**src/rtl/mem_access_unit_pkg.sv**
```systemverilog
// Shared encodings for the MEM-stage access controller: store/load types,
// FSM states and the latched request record.
package mem_access_unit_pkg;

  localparam logic [1:0] SNONE = 2'd0;
  localparam logic [1:0] SB    = 2'd1;
  localparam logic [1:0] SH    = 2'd2;
  localparam logic [1:0] SW    = 2'd3;

  localparam logic [2:0] NOREGWRITE = 3'd0;
  localparam logic [2:0] LB         = 3'd1;
  localparam logic [2:0] LH         = 3'd2;
  localparam logic [2:0] LW         = 3'd3;
  localparam logic [2:0] LBU        = 3'd4;
  localparam logic [2:0] LHU        = 3'd5;

  typedef enum logic {
    MA_IDLE = 1'b0,
    MA_REQ  = 1'b1
  } ma_state_e;

  // Everything captured when a request is launched; held stable in MA_REQ.
  typedef struct packed {
    logic [29:0] addr;
    logic [3:0]  we;
    logic [31:0] wdata;
    logic [1:0]  sel;
    logic [2:0]  ld_type;
  } mem_req_t;

  function automatic logic is_load_type(input logic [2:0] t);
    return (t == LB) || (t == LH) || (t == LW) || (t == LBU) || (t == LHU);
  endfunction

endpackage

```
**src/rtl/mem_access_unit_store_lane_align.sv**
```systemverilog
// Places store data and byte enables on the memory lanes selected by the
// low address bits. Purely combinational.
module store_lane_align
  import mem_access_unit_pkg::*;
(
  input  logic [1:0]  store_type,
  input  logic [1:0]  addr_lo,
  input  logic [31:0] data,
  output logic [3:0]  we,
  output logic [31:0] wdata
);

  always_comb begin
    we    = 4'b0000;
    wdata = 32'h0;
    case (store_type)
      SB: begin
        we    = 4'b0001 << addr_lo;
        wdata = data << {addr_lo, 3'b000};
      end
      SH: begin
        we    = 4'b0011 << addr_lo;
        wdata = data << {addr_lo, 3'b000};
      end
      SW: begin
        we    = 4'b1111;
        wdata = data;
      end
      default: begin
        we    = 4'b0000;
        wdata = 32'h0;
      end
    endcase
  end

endmodule

```
**src/rtl/mem_access_unit.sv**
```systemverilog
// MEM-stage controller: launches aligned loads/stores to a req/ack data
// memory, stalls while outstanding, and registers the result into WB.
module mem_access_unit
  import mem_access_unit_pkg::*;
#(
  parameter int MAX_WAIT = 64
) (
  input  logic        CLK,
  input  logic        RST_N,
  input  logic        AccValidM,
  input  logic [31:0] AddrM,
  input  logic [31:0] StoreDataM,
  input  logic [1:0]  StoreTypeM,
  input  logic [2:0]  LoadTypeM,
  output logic        MemReq,
  output logic [3:0]  MemWe,
  output logic [29:0] MemAddr,
  output logic [31:0] MemWData,
  input  logic        MemAck,
  input  logic [31:0] MemRData,
  output logic [31:0] RawWordW,
  output logic [1:0]  LoadedBytesSelectW,
  output logic [2:0]  LoadTypeW,
  output logic        MemStall,
  output logic        MisalignErr,
  output logic        BusErr
);

  localparam logic [7:0] WAIT_LAST = 8'(MAX_WAIT - 1);

  ma_state_e   state_q, state_d;
  logic [7:0]  cnt_q, cnt_d;
  mem_req_t    req_q, req_d;
  logic [31:0] raw_d;
  logic [1:0]  sel_d;
  logic [2:0]  ldw_d;
  logic        mis_d, bus_d;

  logic        is_store, is_load, access, is_half, is_word, misaligned, start;
  logic [3:0]  lane_we;
  logic [31:0] lane_wdata;

  store_lane_align u_align (
    .store_type (StoreTypeM),
    .addr_lo    (AddrM[1:0]),
    .data       (StoreDataM),
    .we         (lane_we),
    .wdata      (lane_wdata)
  );

  // A store wins if the decoder ever flags both a store and a load.
  assign is_store   = (StoreTypeM != SNONE);
  assign is_load    = !is_store && is_load_type(LoadTypeM);
  assign access     = AccValidM && (is_store || is_load);
  assign is_half    = is_store ? (StoreTypeM == SH) : ((LoadTypeM == LH) || (LoadTypeM == LHU));
  assign is_word    = is_store ? (StoreTypeM == SW) : (LoadTypeM == LW);
  assign misaligned = access && ((is_half && AddrM[0]) || (is_word && (AddrM[1:0] != 2'b00)));
  assign start      = access && !misaligned;

  always_comb begin
    state_d  = state_q;
    cnt_d    = cnt_q;
    req_d    = req_q;
    raw_d    = RawWordW;
    sel_d    = LoadedBytesSelectW;
    ldw_d    = NOREGWRITE;
    mis_d    = 1'b0;
    bus_d    = 1'b0;
    MemStall = 1'b0;
    case (state_q)
      MA_IDLE: begin
        mis_d = misaligned;
        if (start) begin
          MemStall      = 1'b1;
          state_d       = MA_REQ;
          cnt_d         = 8'd0;
          req_d.addr    = AddrM[31:2];
          req_d.we      = lane_we;
          req_d.wdata   = lane_wdata;
          req_d.sel     = AddrM[1:0];
          req_d.ld_type = is_store ? NOREGWRITE : LoadTypeM;
        end
      end
      MA_REQ: begin
        if (MemAck) begin
          state_d = MA_IDLE;
          if (req_q.ld_type != NOREGWRITE) raw_d = MemRData;
          sel_d   = req_q.sel;
          ldw_d   = req_q.ld_type;
        end else if (cnt_q == WAIT_LAST) begin
          // Abort releases the stall so the faulting access leaves MEM.
          state_d = MA_IDLE;
          bus_d   = 1'b1;
        end else begin
          MemStall = 1'b1;
          cnt_d    = cnt_q + 8'd1;
        end
      end
      default: state_d = MA_IDLE;
    endcase
  end

  always_ff @(posedge CLK) begin
    if (!RST_N) begin
      state_q            <= MA_IDLE;
      cnt_q              <= 8'd0;
      req_q              <= '0;
      RawWordW           <= 32'h0;
      LoadedBytesSelectW <= 2'd0;
      LoadTypeW          <= NOREGWRITE;
      MisalignErr        <= 1'b0;
      BusErr             <= 1'b0;
    end else begin
      state_q            <= state_d;
      cnt_q              <= cnt_d;
      req_q              <= req_d;
      RawWordW           <= raw_d;
      LoadedBytesSelectW <= sel_d;
      LoadTypeW          <= ldw_d;
      MisalignErr        <= mis_d;
      BusErr             <= bus_d;
    end
  end

  assign MemReq   = (state_q == MA_REQ);
  assign MemWe    = req_q.we;
  assign MemAddr  = req_q.addr;
  assign MemWData = req_q.wdata;

endmodule
```
**config.mk**
```make
export PLATFORM = ihp-sg13g2
export DESIGN_NAME = mem_access_unit
export DESIGN_NICKNAME = d
export VERILOG_FILES = /design/src/rtl/mem_access_unit_pkg.sv /design/src/rtl/mem_access_unit_store_lane_align.sv /design/src/rtl/mem_access_unit.sv
export SDC_FILE = /design/constraint.sdc
export NUM_CORES = 1
export LEC_CHECK = 0
export BUFFER_PORTS_ARGS = -buffer_cell sg13g2_buf_2
export CAP_MARGIN = 30
export CORE_UTILIZATION = 25
export DETAILED_ROUTE_END_ITERATION = 16
export PLACE_DENSITY = 0.47
export REMOVE_ABC_BUFFERS = 1
export SYNTH_ARGS = -nofsm -noshare
export SYNTH_HDL_FRONTEND = slang
export SYNTH_SLANG_ARGS = --single-unit
export TNS_END_PERCENT = 30
```
**constraint.sdc**
```tcl
create_clock -name CLK -period 1.7 [get_ports CLK]
set_input_delay 0.255 -clock CLK [delete_from_list [all_inputs] [get_ports CLK]]
set_output_delay 0.255 -clock CLK [all_outputs]
set_load 0.01 [all_outputs]
```
==> impl_results.md, run 1 <==
* IO buf count at approximately 210
* Gpl congestion at 0.5518
* Synth warn at 1
* Worst Setup End Kind: output pin
* Final WS setup at 0.1073 ns
* Hold path cells at 3
* Pins over their fanout limit at 1
* Rel. slew slack at 80.53%
* Worst-margin pin slew at roughly 0.5 ns
* Critical setup path kind: reg2out
* CTS clk-pin slew, worst paths at 0.03 ns
* Die area at 63,770 sq um
* Vias in the first global route at between 6,000 and 7,000
* Die height at 252.5 um
* Net switching power figure at 1.638 mW
* Cts hold-fix bufs at 0
* Area leader, netlist: dfrbpq_1
* Routed wire length at a little over 30 mm
* CTS max path bufs at 3
* Syn Inst Count at 739
* Crit Path Max Fanout at 5
* Crit-path cells: nand3_1 > nor4_2 > nor2_2 > a21o_2 > and2_1 > buf_2
* R2R setup slack at 0.28 ns
* Hold slack final at 0.04906 ns
* CTS tree: built
* Clock Power Share at a little under half
* Mapped Area at 11,830 sq um
* Commonest register cell after synthesis: dfrbpq_1
* Fmax achieved at 0.6279 GHz
* Failing checks: max-fanout violations
* Reg power frac at 45.8%
* First-pass DRT Iterations at 4
* Hold endpoint: MemAddr[15]
* Top cells by count, synth: dfrbpq_1, buf_1, o21ai_1, nand2_1, a21oi_1
* Nets at 1,204
* Syn Area/Cell at 16.01 sq um
* Seq cells post-synth at 119
* Number of remaining DRC errors at 0
* Pin count of the biggest net entering global routing at 17
* Initial Utilization at ~25%
* Critical path origin: cnt_q[1]
* Initial DRC Count at 247
* Power per cell area at 551.3 nW/um^2
* Slowest cell on crit path: dfrbpq_1
* Gr usage total at 6.368%
* Sequential fraction of the synthesis area at 49.28%
* Vias post-DR at 6,039
* Reg2Reg Depth at 9
* Crit path largest cell delay at around 0.21 ns
* Number of well taps at 0
* Total Power at 8.732 mW
* Die Wd at ~250 um
* Layout cell share with drive strength beyond 1 at about a quarter
* Period utilisation layout at 93.69%
* Yosys top cell area share at 49.28%
* Min Tclk post-route at 1.593 ns
* CTS buffer count at 49
* CTS H-tree lvls at 5
* P_int at approximately 7 mW
* CP startpoint kind: flip-flop
* Routed len/inst at 28.05 um
* Hold WC Path Type: in2reg
* CP required at between 1 and 1.5 ns
* CTS root buffer: buf_8
* Synth unique cells at 32
* Routed Antenna Nets at 0
* WP data arrival at ~1.3 ns
* Via/cell ratio at approximately 5.5
* Layout Skew at 0.009784 ns
* Max Cap Violations at 0
* Final Hold Vio Count at 0
* Clock sink total at 119
* Dpl ws at -0.004348 ns
* Clock Latency Late Sink at 0.37 ns
* Final setup viols at 0
* Dominant cells by area after synthesis: dfrbpq_1, o21ai_1, buf_1, nand2_1, a21oi_1
* # IOs at 212
* First-pass GRT wire length at between 40 and 50 mm
* Top-count cell post-synth: dfrbpq_1
* Worst VDD drop at 12,840 uV
* P_leak at 2011 nW
* Hold_sp: AddrM[17]
* Initial antenna violation count at 0
* Slew Viols, Final at 0
* R2r startpoint: MemReq
* Logic pwr share at 8.8%
* Reg2reg end: MemAddr[18]
* Number of diodes at 0
* Core ar. at 46,750 sq um
* Sw Ratio at approximately a fifth
* Overflow after GRT at 0
* HPWL after DPL at 24.56 mm
* Status: finished with violations
* Area delta synth->final at 33.90%
* FP Rows at 57
kinds of logic after synthesis:
group                     synth area share (%)
and+or+nand+nor                          20.00
buffers and inverters                    12.72
xor gates and xnor gates                0.2454
AOI/OAI and AO/OA                        15.24
muxes                                    2.454
other                                  0.06135
DFF                                      49.28
layout make-up:
cell class                 instances  area, sq um
clock inverter                     9        48.99
sequential                       119         5831
inverter                          16        87.09
multi-input combinational        463         4494
timing repair buffer             331         3010
fill                            3129        30910
tie                              119        863.7
clock buffer                      49         1504
power by group through the flow:
stage	logic (mW)	clock network [mW]	registers, mW
finish	0.772	3.96	4.00
global route	0.857	4.20	4.01
CTS	0.775	4.04	4.00
detailed placement	0.772	0	4.03
global placement	0.776	0	4.03
floorplan	0.319	0	4.05
metrics by stage:
step                       TNS [ns]  util, %  area (sq um)  std cells
after detailed placement  -0.004348    30.45         14240       1042
after global placement            0    30.44         14230       1041
after CTS                         0    33.79         15800       1101
after floorplan             -215.36        -         11270        717
after global routing       -0.02617    33.88         15840       1106
final                             0    33.88         15840       1106
critical path, delay by kind of cell, from the launching register on:
family | cells | cell delay [ns]
and+or+nand+nor | 4 | 0.50
buffers and inverters | 1 | 0.09
DFF | 1 | 0.21
AOI/OAI and AO/OA | 1 | 0.17
state kept, by name, summed over array words and instances (netlist names):
signal / cells
LoadTypeW: 3
req_q: 5
MisalignErr: 1
BusErr: 1
MemReq: 1
LoadedBytesSelectW: 2
MemWData: 32
MemWe: 4
RawWordW: 32
cnt_q: 8
MemAddr: 30
metal layers:
layer	routed length (um)	vias up	GRT usage (%)	part of all wire [%]
Metal2	17320	2746	16.06	56
Metal4	267	0	0.01354	0.86
Metal3	13430	50	10.03	43
Metal1	-	3243	-	-
Metal5	0	-	0	0
cells in the final DEF (no fill, tap or decap), types with 3 or more instances in the layout:
master / n
a21oi_1: 67
nor2b_1: 4
and3_1: 25
inv_1: 25
a221oi_1: 10
buf_16: 16
buf_2: 219
or2_1: 3
o21ai_1: 91
nand4_1: 47
tiehi: 119
a21o_1: 3
and2_1: 5
nor3_1: 40
mux2_1: 16
buf_8: 45
nor2_1: 16
nand3_1: 11
nand2b_1: 7
a22oi_1: 16
buf_1: 98
dfrbpq_1: 118
nand2_1: 88
worst max-delay path by stage:
| stage | slack (ns) | endpoint | cells past startpoint |
|---|---|---|---|
| floorplan | -2.52 | cnt_q[2] | 5 |
| global placement | 0.03 | MemWData[10] | 9 |
| detailed placement | -0.004 | MemWData[10] | 9 |
| CTS | 0.02 | MemStall | 6 |
| global route | -0.03 | MemStall | 6 |
| finish | 0.11 | MemStall | 6 |
timing repair:
action                                  4_1_cts  5_1_grt
setup buffers                                 1        5
endpoints found under the setup margin        1        1
resized for setup                             0        3
pin swaps                                     1        2
Note: power is estimated with default switching activity, not from simulation.
==> inputs of run 2 (changes only) <==
- PLACE_DENSITY: 0.47 -> default
- PLACE_DENSITY_LB_ADDON: default -> 0.2
- REMOVE_ABC_BUFFERS: 1 -> default
==> impl_results.md, run 2 (synthesized netlist as in run 1, its figures left out) <==
* Layout cell share with drive strength beyond 1 at ~28%
* Clock sink total at 119
* Die Wd at 252.5 um
* Failing checks: max-fanout violations
* P_int at slightly above 7 mW
* Routed len/inst at 28.21 um
* Dpl ws at 0.03186 ns
* CP startpoint kind: flip-flop
* Vias post-DR at between 5,000 and 6,000
* CTS tree: built
* Multi-input logic area at roughly 4500 sq um
* Worst Setup End Kind: output pin
* Max Cap Violations at 0
* WL Metal4 at 473 um
* P_leak at roughly 2000 nW
* Clock Power Share at 45.4%
* Number of remaining DRC errors at 0
* Net switching power figure at roughly 1.7 mW
* Number of diodes at 0
* HPWL after DPL at 24.52 mm
* Hold path cells at 3
* Most common cell after layout, fill and taps aside: buf_2
* CTS buffer count at 49
* Gpl congestion at ~0.55
* Pin count of the biggest net entering global routing at 17
* Min Tclk post-route at ~1.6 ns
* WP data arrival at around 1.3 ns
* Reg2Reg Depth at 8
* First-pass DRT Iterations at 5
* Worst VDD drop at 13,360 uV
* FP Rows at 57
* Status: finished with violations
* Overflow after GRT at 0
* Placed inst area at 14,230 sq um
* CTS H-tree lvls at 5
* Via/cell ratio at 5.449
* First-pass GRT wire length at 46.68 mm
* Post-route cell area at 15,830 sq um
* Gr usage total at 6.405%
* Fmax achieved at 0.6292 GHz
* # IOs at about 210
* Rel. slew slack at 84.07%
* Layout fillers at 3,151
* R2r startpoint: MemReq
* Most frequent cells in the layout: buf_2, tiehi, dfrbpq_1, o21ai_1, nand2_1
* Hold_sp: AddrM[19]
* Number of well taps at 0
* CTS max path bufs at 3
* Metal2 wire length at 16.47 mm
* Initial antenna violation count at 0
* Crit Path Max Fanout at 5
* Routed Antenna Nets at 0
* Final setup viols at 0
* Reg2reg end: MemAddr[25]
* Sw Ratio at 18.93%
* Area delta synth->final at 33.82%
* CTS root buffer: buf_8
* IO buf count at 211
* Routed wire length at 31.01 mm
* Die height at 252.5 um
* Hold WC Path Type: in2reg
* Hold endpoint: MemAddr[17]
* Final WS setup at 0.1106 ns
* Die area at 63,770 sq um
* Core ar. at 46,750 sq um
* Vias in the first global route at 6,448
* Power per cell area at 553.2 nW/um^2
* Clock Latency Late Sink at approximately 0.37 ns
* Slew Viols, Final at 0
* Register area at 5833 sq um
* Critical setup path kind: reg2out
* Wire length on Metal3 at 14.06 mm
* CP required at 1.44 ns
* Reg power frac at between 40% and 50%
* Initial Utilization at 25.31%
* R2R setup slack at 0.38 ns
* Period utilisation layout at just over 90%
* Nets at 1,197
* Top Metal Used: Metal5
* Layout Skew at 0.009700 ns
* Final Hold Vio Count at 0
* Initial DRC Count at 275
* CTS clk-pin slew, worst paths at 0.02 ns
* Logic pwr share at 8.8%
* Worst-margin pin slew at 0.3995 ns
* Pins over their fanout limit at 1
[run 2: worst max path at each step]
stage | from | endpoint | slack [ns] | cells after the start
after floorplan | AddrM[0] | MemStall | 0.40 | 8
after global placement | StoreTypeM[0] | MemAddr[23] | 0.03 | 8
after detailed placement | StoreTypeM[0] | MemAddr[25] | 0.03 | 8
after CTS | cnt_q[3] | MemStall | 0.02 | 6
after global routing | cnt_q[1] | MemStall | -0.01 | 6
final | cnt_q[1] | MemStall | 0.11 | 6
[run 2: metal layers]
layer	vias to the layer above	track usage, %
Metal1	3223	-
Metal2	2714	15.72
Metal3	50	10.43
Metal4	2	0
Metal5	-	0
[run 2: timing repair]
action	in CTS	in global routing
endpoints found under the setup margin	1	1
setup buffers	2	3
pin swaps	1	2
hold buffers	0	0
gates resized for setup	0	4
cloned	0	0
endpoints found under the hold margin	0	0
[run 2: final cells by class]
class,instances,area share (%)
clock buffer,49,9.501
tie,119,5.456
multi-input combinational,463,28.38
inverter,16,0.5616
timing repair buffer,324,18.95
sequential,119,36.85
clock inverter,9,0.3095
[run 2: critical path: stages (launching register included)]
cell and delay (ns):
dfrbpq_1 0.22, nand3_1 0.14, nor4_2 0.19, nor2_2 0.09
a21o_1 0.15, and2_1 0.08, buf_2 0.09
[run 2: power groups by stage]
| stage | clock (mW) | sequential, mW | combinational [mW] |
|---|---|---|---|
| finish | 3.98 | 4.01 | 0.769 |
| global route | 4.21 | 4.02 | 0.863 |
| CTS | 4.05 | 4.01 | 0.777 |
| detailed placement | 0 | 4.04 | 0.773 |
| global placement | 0 | 4.04 | 0.775 |
| floorplan | 0 | 4.01 | 0.512 |
[run 2: metrics by stage]
| step | TNS, ns | power [mW] | hold WS, ns | util (%) | instances |
|---|---|---|---|---|---|
| CTS | 0 | 8.840 | 0.003486 | 33.80 | 1096 |
| global route | -0.01045 | 9.092 | 0.002398 | 33.87 | 1099 |
| floorplan | 0 | 4.525 | 0.2658 | - | 857 |
| global placement | 0 | 4.818 | 0.2823 | 30.45 | 1036 |
| detailed placement | 0 | 4.815 | 0.2813 | 30.45 | 1036 |
| finish | 0 | 8.757 | 0.05247 | 33.87 | 1099 |
